`src/rtl/scoreboard_scan_ctrl.sv`:
```
// Four-digit scoreboard controller: saturating BCD score counter, one-hot digit
// scan at a fixed refresh rate, and leading-zero blanking for the selected digit.
module scoreboard_scan_ctrl #(
    parameter int unsigned SCAN_DIV = 50000
) (
    input  logic       clk,
    input  logic       rst,
    input  logic       score_inc,
    input  logic       score_clr,
    output logic [3:0] code,
    output logic [3:0] d0,
    output logic [3:0] d1,
    output logic [3:0] d2,
    output logic [3:0] d3,
    output logic       blank,
    output logic       sat
);

    localparam int unsigned PW = $clog2(SCAN_DIV);
    localparam logic [PW-1:0] TERM = PW'(SCAN_DIV - 1);

    typedef enum logic [3:0] {
        SEL_D0 = 4'b0001,
        SEL_D1 = 4'b0010,
        SEL_D2 = 4'b0100,
        SEL_D3 = 4'b1000
    } sel_e;

    sel_e          code_q;
    logic [PW-1:0] presc_q;
    logic [3:0]    d0_q, d1_q, d2_q, d3_q;
    logic [3:0]    d0_d, d1_d, d2_d, d3_d;
    logic          sat_w;

    assign sat_w = (d3_q == 4'd9) && (d2_q == 4'd9) && (d1_q == 4'd9) && (d0_q == 4'd9);

    // Ripple the decimal carry through all four digits within one cycle.
    always_comb begin
        // NOTE: every next-state value gets a default first so no path leaves it unassigned (no latch).
        d0_d = d0_q;
        d1_d = d1_q;
        d2_d = d2_q;
        d3_d = d3_q;
        if (score_clr) begin
            d0_d = 4'd0;
            d1_d = 4'd0;
            d2_d = 4'd0;
            d3_d = 4'd0;
        end else if (score_inc && !sat_w) begin
            if (d0_q != 4'd9) begin
                d0_d = d0_q + 4'd1;
            end else begin
                d0_d = 4'd0;
                if (d1_q != 4'd9) begin
                    d1_d = d1_q + 4'd1;
                end else begin
                    d1_d = 4'd0;
                    if (d2_q != 4'd9) begin
                        d2_d = d2_q + 4'd1;
                    end else begin
                        d2_d = 4'd0;
                        d3_d = d3_q + 4'd1;
                    end
                end
            end
        end
    end

    always_ff @(posedge clk or posedge rst) begin
        // NOTE: state registers use non-blocking assignments so every flop samples pre-edge values.
        if (rst) begin
            d0_q <= 4'd0;
            d1_q <= 4'd0;
            d2_q <= 4'd0;
            d3_q <= 4'd0;
        end else begin
            d0_q <= d0_d;
            d1_q <= d1_d;
            d2_q <= d2_d;
            d3_q <= d3_d;
        end
    end

    // Scan prescaler and digit-select rotation; independent of score activity.
    always_ff @(posedge clk or posedge rst) begin
        if (rst) begin
            presc_q <= '0;
            code_q  <= SEL_D0;
        end else if (presc_q == TERM) begin
            presc_q <= '0;
            case (code_q)
                SEL_D0:  code_q <= SEL_D1;
                SEL_D1:  code_q <= SEL_D2;
                SEL_D2:  code_q <= SEL_D3;
                default: code_q <= SEL_D0;
            endcase
        end else begin
            presc_q <= presc_q + PW'(1);
        end
    end

    always_comb begin
        case (code_q)
            SEL_D3:  blank = (d3_q == 4'd0);
            SEL_D2:  blank = (d3_q == 4'd0) && (d2_q == 4'd0);
            SEL_D1:  blank = (d3_q == 4'd0) && (d2_q == 4'd0) && (d1_q == 4'd0);
            default: blank = 1'b0;
        endcase
    end

    assign code = code_q;
    assign d0   = d0_q;
    assign d1   = d1_q;
    assign d2   = d2_q;
    assign d3   = d3_q;
    assign sat  = sat_w;

endmodule

```
`config.mk`:
```
export PLATFORM = asap7
export DESIGN_NAME = scoreboard_scan_ctrl
export DESIGN_NICKNAME = d
export VERILOG_FILES = /design/src/rtl/scoreboard_scan_ctrl.sv
export SDC_FILE = /design/constraint.sdc
export NUM_CORES = 1
export LEC_CHECK = 0
export BUFFER_PORTS_ARGS = -buffer_cell BUFx2_ASAP7_75t_R
export CORE_AREA = 1 1 10.4 10.6
export CORNER = BC
export CTS_CLUSTER_SIZE = 20
export DETAILED_ROUTE_END_ITERATION = 12
export DIE_AREA = 0 0 11.4 11.6
export GPL_TIMING_DRIVEN = 0
export HOLD_SLACK_MARGIN = 8.0
export MAX_ROUTING_LAYER = M5
export PLACE_DENSITY = 0.6
export SLEW_MARGIN = 20
export SYNTH_ARGS = -nofsm -noshare
export SYNTH_HDL_FRONTEND = slang
export SYNTH_SLANG_ARGS = --single-unit
```
`constraint.sdc`:
```
# times in ps, capacitances in fF
create_clock -name clk -period 375 [get_ports clk]
set_input_delay 0 -clock clk [delete_from_list [all_inputs] [get_ports clk]]
set_output_delay 0 -clock clk [all_outputs]
set_load 1 [all_outputs]
```
# Word level (Yosys, flattened, before mapping)
# Cells that the tools add are included.
# op_classes
reduce_logical	14
eq_ne	15
n_addsub	5
muxes	20
# op_table
operator	n
$mux W4	17
$eq A4 B4 Y1 const B	5
$add A16 B1 Y16 const B	1
$add A4 B1 Y4 const B	4
$eq A16 B16 Y1 const B	1
$mux W16	1
$logic_not A4 Y1	3
$ne A4 B4 Y1 const B	3
$pmux W4 S3	1
$logic_and A1 B1 Y1	6
$ne A2 B2 Y1 const B	3
$eq A4 B1 Y1 const B	1
$eq A4 B2 Y1 const B	1
$eq A4 B3 Y1 const B	1
$reduce_and A4 Y1	1
$pmux W1 S3	1
$reduce_and A3 Y1	1
$reduce_and A2 Y1	1
$reduce_bool A2 Y1	1
$logic_not A1 Y1	1
# word_totals
output_inout_bits	22
inputBits	4
register_bits	36
word_cells	60

# Longest topological paths before layout
# Gate-level depths: netlist of run 1.
# logic_depth
depth_word	8
depth_mapped	6
depth_no_buf	5

# Worst setup path after synthesis of run 1
# Ideal clock, no wire load.
# synth_path
path_type	reg-to-reg
startpoint	register d0_q[3] (netlist: d0[3])
endpoint	register d3_q[3] (netlist: d3[3])
setup_time_ps	14.6
n_path_buf	0
stages_incl_launch_ff	6
slack_ps	172.6
arrival_time_ps	187.9
t_required_ps	360.4
period_less_slack_ps	202.4
path_cell_list	DFFASRHQNx1 -> OR2x2 -> OR5x1 -> OR5x1 -> XNOR2x1 -> AND2x4
# synth_via
elab_chain_cells	6
word_cells_on_any_way	8
classes_between	eq/ne (3); reduce/logical (5)
# synth_rtl
element	line	source
start, declared	31	logic [3:0] d0_q, d1_q, d2_q, d3_q;
start signal, assigned	72	d0_q <= 4'd0;
start signal, assigned	77	d0_q <= d0_d;
$eq A4 B4 Y1	35	assign sat_w = (d3_q == 4'd9) && (d2_q == 4'd9) && (d1_q == 4'd9) && (d0_q == 4'd9);
$logic_and A1 B1 Y1	35	
$logic_not A1 Y1	49	end else if (score_inc && !sat_w) begin
$logic_and A1 B1 Y1	49	
$reduce_bool A2 Y1 (no line)	--	
$reduce_and A4 Y1 (no line) (*)	--	
end signal, assigned	75	d3_q <= 4'd0;
end signal, assigned	80	d3_q <= d3_d;
end, declared	31	
# Every way passes the cells marked *; elsewhere a longest branch is shown, timed or not.
# A chain may end at the register's enable or synchronous reset.

# Worst setup path after layout of run 1
# layout_path
startpoint	register d1_q[3] (netlist: d1[3])
endpoint	register d3_q[3] (netlist: d3[3])
# layout_via
elab_chain_cells	7
word_cells_on_any_way	9
classes_between	eq/ne (3); reduce/logical (6)
# layout_rtl
element	line	source
start, declared	31	
start signal, assigned	73	d1_q <= 4'd0;
start signal, assigned	78	d1_q <= d1_d;
$eq A4 B4 Y1	35	
$logic_and A1 B1 Y1 (2 in a row)	35	
$logic_not A1 Y1	49	
$logic_and A1 B1 Y1	49	
$reduce_bool A2 Y1 (no line)	--	
$reduce_and A4 Y1 (no line) (*)	--	
# Marks and branches as above.

==> results of run 1 <==
-- cell usage in the layout, fill, tap and decap left out --
| cell | instances |
|---|---|
| AND2x2 | 7 |
| AND2x4 | 1 |
| AND3x1 | 14 |
| AND4x1 | 10 |
| AND5x1 | 2 |
| AO21x1 | 14 |
| AO32x1 | 1 |
| AOI211x1 | 3 |
| AOI21x1 | 2 |
| AOI22x1 | 1 |
| BUFx2 | 41 |
| BUFx6f | 1 |
| BUFx8 | 1 |
| DFFASRHQNx1 | 36 |
| INVx1 | 31 |
| NAND2x1 | 6 |
| NOR2x1 | 16 |
| NOR3x1 | 1 |
| OA211x2 | 1 |
| OA21x2 | 2 |
| OA221x2 | 1 |
| OAI21x1 | 6 |
| OR2x2 | 8 |
| OR3x1 | 7 |
| OR4x1 | 10 |
| OR4x2 | 1 |
| OR5x1 | 6 |
| TIEHIx1 | 36 |
| XNOR2x1 | 3 |
| XNOR2x2 | 5 |
| XOR2x2 | 6 |
-- routing by layer --
layer	global-route usage, %	up-vias
M3	10.8	82
M4	1.63	18
M2	11.6	1198
M6	-	0
M1	-	813
M7	-	-
M5	1.21	0
-- sequential cells by signal, summed over array words and instances, names as in the netlist --
name,cells
code,4
d0,4
d1,4
d2,4
d3,4
presc_q,16
-- final cells by class --
class	instances	area, sq um	area share [%]
buffer	5	0.437	1.21
tap	70	2.04	5.64
timing repair buffer	30	2.19	6.04
clock buffer	8	0.685	1.89
tie	36	1.57	4.35
inverter	31	1.36	3.75
sequential	36	13.6	37.7
multi-input combinational	134	14.3	39.4
-- kinds of logic (layout without fill, tap and decap cells) --
logic type             Yosys count  after routing  share of synthesized area (%)
buffers and inverters           36             74                           6.03
XOR/XNOR                        14             14                           7.70
AND/OR/NAND/NOR                 89             89                           28.5
other                            1             36                          0.147
flip-flops                      36             36                           45.9
AO/OA/AOI/OAI                   31             31                           11.8
-- critical path: stages (launching register included) --
cell	delay, ps
DFFASRHQNx1	60
OR2x2	26
OR5x1	47
OR5x1	43
XNOR2x1	12
AND2x4	15
-- how the worst max path moves through the flow --
stage | startpoint | to | slack (ps) | depth (start not counted)
after floorplan | d0[3] | d3[3] | 173 | 5
after global placement | d1[3] | d3[3] | 164 | 5
after detailed placement | d0[3] | d3[3] | 163 | 5
after CTS | d1[3] | d3[3] | 159 | 5
after global routing | d1[3] | d3[3] | 155 | 5
final | d1[3] | d3[3] | 159 | 5
-- metrics by stage --
stage / std cells / power, mW / util (%) / hold WS [ps]
final: 350 / 0.216 / 41.0 / 10.4
after global routing: 350 / 0.223 / 41.0 / 10.6
after CTS: 350 / 0.216 / 41.0 / 8.60
after detailed placement: 337 / 0.132 / 39.8 / 28.5
after global placement: 337 / 0.132 / 39.8 / 28.2
after floorplan: 242 / 0.124 / - / 10.4
-- repair_timing --
item / in CTS / in global routing
hold endpoints to repair: 9 / 0
hold buffers: 5 / 0
setup endpoints to repair: 0 / 0
-- report_power, final --
| group | internal [mW] | total (mW) | switching [mW] |
|---|---|---|---|
| Sequential | 0.0903 | 0.0969 | 0.00658 |
| Combinational | 0.0144 | 0.0340 | 0.0196 |
| Clock | 0.0367 | 0.0849 | 0.0482 |
==> run_results.csv, run 1 <==
group,metric,value,unit
route,highest_layer,"M5",
route,drt_iter0_drc,52,
synthesis,synth_area_per_cell,0.144,sq um
clocking,cts.sinks,36,
route,first_pass_iters,2,
route,vias,2111,
layout,final_net_count,283,
clocking,cts_made_buffers,5,
timing,finalHoldViolations,0,
power_and_ir_drop,p_per_area,5960,mW/mm^2
placed_design,dpl_cell_area,35.1,sq um
route,routed_via_density,6.03,
synthesis,syn-cell-area,29.7,sq um
timing,report.final.slew_viol_count,0,
floorplan,start_util,33.7,%
synthesis,synth_flop_cell,"DFFASRHQNx1",
clocking,cts_max_level,2,
clocking,cts_root_buf,"BUFx2",
worst_setup_path,worstSetupPathType,"reg2reg",
layout,final_layout_size_suffix_gt1_share,26.8,%
timing,setup_ws,159,ps
worst_setup_path,worstPathRequired,401,ps
route,wirelength,545,um
timing,setup_viol,0,
clocking,cts_setup_buffers,0,
clocking,clock_latency,38,ps
route,ant_nets,0,
placed_design,gp_congestion,0.560,
worst_setup_path,r2r_start,"d1[3]",
synthesis,synth.area.top_cells,"DFFASRHQNx1 (46%), NOR2x1 (4.7%), INVx1 (4.6%)",
route,wl_per_cell,1.56,um
layout,fillers,485,
route,wl_m3,275,um
worst_setup_path,start_kind,"flop",
synthesis,synth_common_cells,"DFFASRHQNx1 (36), INVx1 (31), NOR2x1 (16), AND3x1 (14), AO21x1 (14)",
timing,min_period,216,ps
floorplan,rows,35,
floorplan,core_area,88.3,sq um
floorplan,dieArea,132,sq um
synthesis,async_flop_share,100,%
timing,relSlewSlack,28.5,%
power_and_ir_drop,p_leak,17.1,nW
placed_design,portBuffers,25,
synthesis,synth.most_common_cell,"DFFASRHQNx1",
global_routing,grt_use_total,6.76,%
worst_setup_path,path_max_fanout,6,
synthesis,ys_ff_latch,36,
clocking,postCtsResizedCells,0,
synthesis,synth_cell_type_count,30,
timing,fmax,4630,MHz
global_routing,grt_max_degree,37,
worst_setup_path,reg2reg_to,"d3[3]",
route,route.detailed.drc,0,
worst_setup_path,reg2reg_depth,5,
synthesis,syn_inst,207,
worst_setup_path,cp_data_arrival_time,242,ps
worst_hold_path,min-delay-start,"score_clr",
layout,design_area,36.2,sq um
placed_design,place_ws,163,ps
synthesis,yosysTopAreaCellShare,45.9,%
synthesis,synth_top_area_cell,"DFFASRHQNx1",
worst_setup_path,regToRegSetupSlack,159,ps
floorplan,die-width,11.4,um
global_routing,grt_pass1_vias,2009,
timing,worst_slew_pin_slew,229,ps
timing,grt_setup_unrepaired,"no",
timing,timing.final.crit_share,57.6,%
floorplan,ios,26,
layout,syn_to_final_growth,21.7,%
power_and_ir_drop,max-vdd-ir-drop,1.59,mV
worst_setup_path,endpoint_kind,"flop",
global_routing,grt.overflow.total,0,
worst_hold_path,whs_endpoint,"d2[2]",
global_routing,grt_pass1_wl,907,um
route,m2_length,226,um
placed_design,dp_hpwl,400,um
clocking,cts_tree,"built",
timing,setup_tns,0,ps
timing,skew,3.10,ps
floorplan,die_height,11.6,um
status,status,"completed",
clocking,clkTransAtPathRegs,25,ps
synthesis,yosys_warnings,1,
synthesis,synth-seq-area-share,45.9,%
layout,insertedDiodeCount,0,
route,wl_m4,31,um
worst_hold_path,min_delay_path_depth,5,
job,drv_cap,0,
worst_hold_path,hp-class,"in2reg",
clocking,clk_path_buf_depth,2,
Note: power is estimated with default switching activity, not from simulation.
==> run 2, diff against run 1 <==
Settings changed: PLACE_DENSITY 0.6 to 0.62.
Clock period 375 ps to 176 ps, I/O delays scaled along.
==> run 2 against run 1 <==
- the flow now finishes with violations (negative setup slack)
- final cell count rose by 9.4%
- via count rose by 6.4%
- core utilization rose by 3.9 points
- sequential power rose by 100%
- clock skew rose by 0.97 ps
- combinational power rose to 3.1 times the previous value
- routed wire length rose by 5.1%
- first-iteration DRC count fell by 35%
- critical path type is now reg2out
- hold slack got worse by 1.3 ps
- die area did not move
==> run_results.csv, run 2 (synthesis results as in run 1) <==
group,metric,value,unit
clocking,clkTransAtPathRegs,25,ps
timing,fmax,5240,MHz
power_and_ir_drop,p_total,0.490,mW
clocking,clock_latency,39,ps
floorplan,dieArea,132,sq um
layout,final_common_cell,"BUFx3",
status,status,"finished with violations",
floorplan,start_util,33.7,%
global_routing,grt_pass1_vias,2176,
route,drt_iter0_drc,34,
status,failed_checks,"negative setup slack",
timing,skew,4.07,ps
placed_design,portBuffers,25,
worst_setup_path,start_kind,"flop",
worst_hold_path,hp-class,"in2reg",
timing,report.final.slew_viol_count,0,
power_and_ir_drop,p_leak,22.5,nW
worst_setup_path,cp_data_arrival_time,191,ps
floorplan,rows,35,
worst_setup_path,reg2reg_depth,6,
route,first_pass_iters,2,
floorplan,core_area,88.3,sq um
floorplan,die_height,11.6,um
worst_hold_path,min-delay-start,"score_clr",
floorplan,ios,26,
layout,insertedDiodeCount,0,
worst_hold_path,min_delay_path_depth,4,
worst_setup_path,endpoint_kind,"primary output",
power_and_ir_drop,p_per_area,12400,mW/mm^2
placed_design,dp_hpwl,396,um
worst_setup_path,crit_start,"d1[0]",
global_routing,grt.overflow.total,0,
worst_setup_path,cp_slowest_stage_delay,46,ps
worst_setup_path,cp_top_family,"flip-flops",
layout,mostFrequentLayoutCells,"BUFx3 (37), DFFASRHQNx1 (36), TIEHIx1 (36)",
layout,fillers,479,
route,routed_via_density,5.86,
route,vias,2246,
timing,grt_setup_unrepaired,"yes",
layout,top_register,"presc_q",
placed_design,gp_congestion,0.568,
clocking,cts_max_level,2,
worst_setup_path,path_max_fanout,2,
route,wirelength,573,um
global_routing,grt_pass1_wl,979,um
clocking,cts_root_buf,"BUFx2",
clocking,cts_tree,"built",
worst_setup_path,path_cells,"BUFx3, AND4x1, AO21x1, AO32x1, AND3x1, BUFx3",
worst_setup_path,cpMaxStageDelayCell,"DFFASRHQNx1",
placed_design,place_ws,-35.0,ps
timing,setup_ws,-14.8,ps
floorplan,die-width,11.4,um
global_routing,grt_use_total,7.29,%
route,route.detailed.drc,0,
job,drv_cap,0,
timing,finalHoldViolations,0,
worst_setup_path,worst_path_most_repeated_cell,"BUFx3",
timing,setup_viol,18,
clocking,cts.sinks,36,
worst_setup_path,worstSetupPathType,"reg2out",
route,ant_nets,0,
timing,whs,9.06,ps
route,wl_per_cell,1.50,um
timing,relSlewSlack,31.2,%
clocking,clk_path_buf_depth,2,
layout,final_net_count,317,
layout,largest_register_ffs,16,
timing,worst_slew_pin_slew,220,ps
worst_setup_path,cp_num_buf_inv,2,
timing,min_period,191,ps
worst_setup_path,r2r_start,"d0[3]",
layout,syn_to_final_growth,33.3,%
clocking,cts_made_buffers,5,
timing,timing.final.crit_share,108,%
power_and_ir_drop,max-vdd-ir-drop,2.43,mV
layout,final_layout_size_suffix_gt1_share,36.7,%
worst_setup_path,worstSetupPathDepth,6,
worst_setup_path,worstPathRequired,176,ps
global_routing,grt_max_degree,37,
-- run 2: layout make-up --
cell class                      count  area, sq um  area share, %
Multi-Input combinational cell    134         14.4           36.4
Sequential cell                    36         13.6           34.4
Timing Repair Buffer               65         5.48           13.8
Tap cell                           70         2.04           5.15
Tie cell                           36         1.57           3.97
Inverter                           31         1.40           3.53
Clock buffer                        7        0.714           1.80
Buffer                              4        0.379          0.956
-- run 2: repair_timing --
item / in CTS / in global routing
setup buffers: 34 / 3
setup endpoints to repair: 29 / 23
hold endpoints to repair: 8 / 0
gates resized for setup: 5 / 5
pin swaps: 19 / 11
hold buffers: 3 / 0
-- run 2: path summary, 6_finish.rpt --
kind,to,slack (ps)
setup / recovery,blank,-15
hold / removal,d2[1],9
setup reg to reg,d2[3],-11
hold reg to reg,presc_q[0],46
max in group asynchronous,code[0],87
min in group asynchronous,presc_q[3],18
-- run 2: worst min-delay path, cell delays in order --
cell and delay [ps]:
BUFx2 10, BUFx2 17, BUFx2 25, AOI21x1 8
-- run 2: power breakdown --
part	total [mW]	leakage, nW	switching [mW]	internal [mW]
clock network	0.188	0.522	0.0985	0.0892
logic	0.105	18.3	0.0563	0.0482
registers	0.198	3.72	0.00534	0.192
-- run 2: metal layers --
layer / wire length [um] / up-vias / GRT usage, %
M1: - / 882 / -
M2: 216 / 1252 / 11.9
M3: 306 / 96 / 11.9
M5: 12 / 0 / 1.56
M7: 0 / - / -
M6: 0 / 0 / -
M4: 38 / 16 / 1.77
-- run 2: stage by stage --
| step | cell area (sq um) | cells | utilization, % | setup TNS, ps |
|---|---|---|---|---|
| after floorplan | 31.4 | 242 | - | -241 |
| after global placement | 35.2 | 337 | 39.9 | -440 |
| after detailed placement | 35.2 | 337 | 39.9 | -457 |
| after CTS | 39.2 | 380 | 44.4 | -105 |
| after global routing | 39.7 | 383 | 44.9 | -215 |
| final | 39.7 | 383 | 44.9 | -114 |
==> run 3, diff against run 2 <==
Settings changed: BUFFER_PORTS_ARGS -buffer_cell BUFx2_ASAP7_75t_R to -buffer_cell BUFx3_ASAP7_75t_R.
==> run 3 against run 2 <==
- the run still ends with negative setup slack unresolved
- final cell count rose by 2.1%
- clock-buffer cell count did not move
- via count rose by 2.7%
- clock skew fell by 0.77 ps
==> run_results.csv, run 3 (synthesis results as in run 1) <==
group,metric,value,unit
worst_setup_path,cp_data_arrival_time,217,ps
power_and_ir_drop,intPower,0.337,mW
floorplan,dieArea,132,sq um
route,vias,2307,
power_and_ir_drop,p_total,0.505,mW
clocking,cts_max_level,2,
timing,min_period,191,ps
worst_setup_path,worstPathRequired,202,ps
timing,grt_setup_unrepaired,"yes",
floorplan,die_height,11.6,um
route,wirelength,601,um
timing,setup_ws,-14.9,ps
layout,final_common_cell,"BUFx3",
clocking,cts_made_buffers,5,
timing,setup_viol,16,
layout,fillers,461,
timing,worst_slew_pin_slew,223,ps
placed_design,gp_congestion,0.565,
global_routing,grt_pass1_wl,998,um
worst_hold_path,min_delay_path_depth,5,
worst_setup_path,reg2reg_depth,6,
timing,skew,3.30,ps
worst_setup_path,cp_top_family,"simple AND/OR/NAND/NOR gates",
timing,finalHoldViolations,0,
floorplan,rows,35,
clocking,cts_root_buf,"BUFx2",
timing,report.final.slew_viol_count,0,
route,route.detailed.drc,0,
timing,relSlewSlack,30.3,%
global_routing,grt.overflow.total,0,
worst_setup_path,path_cells,"OR2x2, OR5x1, BUFx6f, AOI21x1, XNOR2x2, AND2x2",
global_routing,grtUsagem3,12.2,%
clocking,cts.sinks,36,
clocking,clkTransAtPathRegs,25,ps
layout,largest_register_ffs,16,
power_and_ir_drop,p_clk_share,39.3,%
power_and_ir_drop,max-vdd-ir-drop,3.37,mV
worst_setup_path,path_max_fanout,4,
power_and_ir_drop,pwr-share-seq,39.2,%
global_routing,busiest_layer,"M2",
power_and_ir_drop,combPwrFrac,21.5,%
timing,timing.final.crit_share,108,%
job,drv_cap,0,
global_routing,grtUsagem2,12.4,%
global_routing,grt_use_total,7.39,%
clocking,cts_tree,"built",
clocking,clock_latency,39,ps
global_routing,grt_pass1_vias,2252,
global_routing,use_m4,1.68,%
layout,final_layout_size_suffix_gt1_share,38.0,%
clocking,clk_path_buf_depth,2,
timing,fmax,5240,MHz
power_and_ir_drop,switching_power,0.168,mW
floorplan,core_area,88.3,sq um
status,status,"finished with violations",
worst_setup_path,start_kind,"flop",
timing,whs,11.0,ps
worst_setup_path,cp_slowest_stage_delay,46,ps
layout,final_net_count,324,
layout,insertedDiodeCount,0,
worst_setup_path,worstSetupPathType,"reg2reg",
placed_design,portBuffers,25,
route,routed_via_density,5.90,
layout,seq_area,13.6,sq um
layout,multi_input_area,14.4,sq um
floorplan,ios,26,
worst_setup_path,worstSetupPathDepth,6,
layout,mostFrequentLayoutCells,"BUFx3 (65), DFFASRHQNx1 (36), TIEHIx1 (36)",
layout,design_area,40.6,sq um
global_routing,grt_max_degree,37,
placed_design,dp_hpwl,404,um
floorplan,start_util,33.7,%
worst_setup_path,endpoint_kind,"flop",
layout,syn_to_final_growth,36.6,%
power_and_ir_drop,p_per_area,12400,mW/mm^2
power_and_ir_drop,p_leak,24.3,nW
route,drt_iter0_drc,26,
worst_hold_path,hp-class,"in2reg",
worst_setup_path,cp_num_buf_inv,1,
status,failed_checks,"negative setup slack",
floorplan,die-width,11.4,um
power_and_ir_drop,switching_share,33.3,%
layout,top_register,"presc_q",
route,first_pass_iters,2,
route,wl_per_cell,1.54,um
route,ant_nets,0,
placed_design,dpl_cell_area,35.6,sq um
worst_setup_path,cpMaxStageDelayCell,"DFFASRHQNx1",
run 3: through the flow:
| stage | util (%) | setup TNS [ps] | worst slack (ps) | std cells |
|---|---|---|---|---|
| 6_report | 46.0 | -109 | -14.9 | 391 |
| 5_1_grt | 46.0 | -200 | -19.6 | 391 |
| 4_1_cts | 45.6 | -106 | -13.2 | 388 |
| 3_5_place_dp | 40.3 | -469 | -35.8 | 337 |
| 3_3_place_gp | 40.3 | -440 | -34.3 | 337 |
| 2_1_floorplan | - | -241 | -24.1 | 242 |
run 3: final timing paths:
path / start / end / slack, ps
max: d0[3] / d2[0] / -15
min: score_clr / d1[1] / 11
max reg2reg: d0[3] / d2[0] / -15
min reg2reg: presc_q[0] / presc_q[0] / 47
max in group asynchronous: rst / code[0] / 89
min in group asynchronous: rst / presc_q[0] / 15
run 3: what timing repair did:
action,4_1_cts,5_1_grt
setup buffers,39,4
setup endpoints to repair,28,23
pin swaps,18,16
hold endpoints to repair,10,0
hold buffers,5,0
resized for setup,5,3
run 3: worst reg2reg max path, delay by kind of cell (launching register included):
family | cells | stage delay (ps)
buffers and inverters | 1 | 18
flip-flops | 1 | 46
AO/OA/AOI/OAI | 1 | 14
XOR/XNOR | 1 | 24
AND/OR/NAND/NOR | 3 | 76
run 3: layout make-up:
class                   count  share of cell area [%]
multi-input cells         134                    35.5
flip-flops and latches     36                    33.6
repair buffers             72                    15.8
well taps                  70                    5.02
tie cells                  36                    3.88
inverters                  31                    3.44
clock buffers               7                    1.76
plain buffers               4                   0.933
clock inverters             1                   0.179
run 3: metal layers:
| metal | part of all wire (%) | wire length [um] |
|---|---|---|
| M3 | 53 | 316 |
| M5 | 1.5 | 9 |
| M4 | 8.2 | 49 |
| M7 | 0 | 0 |
| M2 | 38 | 227 |
| M6 | 0 | 0 |
run 3: power groups by stage:
stage / clock, mW / combinational [mW] / sequential, mW
2_1_floorplan: 0 / 0.0537 / 0.211
3_3_place_gp: 0 / 0.0731 / 0.213
3_5_place_dp: 0 / 0.0732 / 0.213
4_1_cts: 0.200 / 0.106 / 0.197
5_1_grt: 0.209 / 0.115 / 0.198
6_report: 0.198 / 0.109 / 0.198
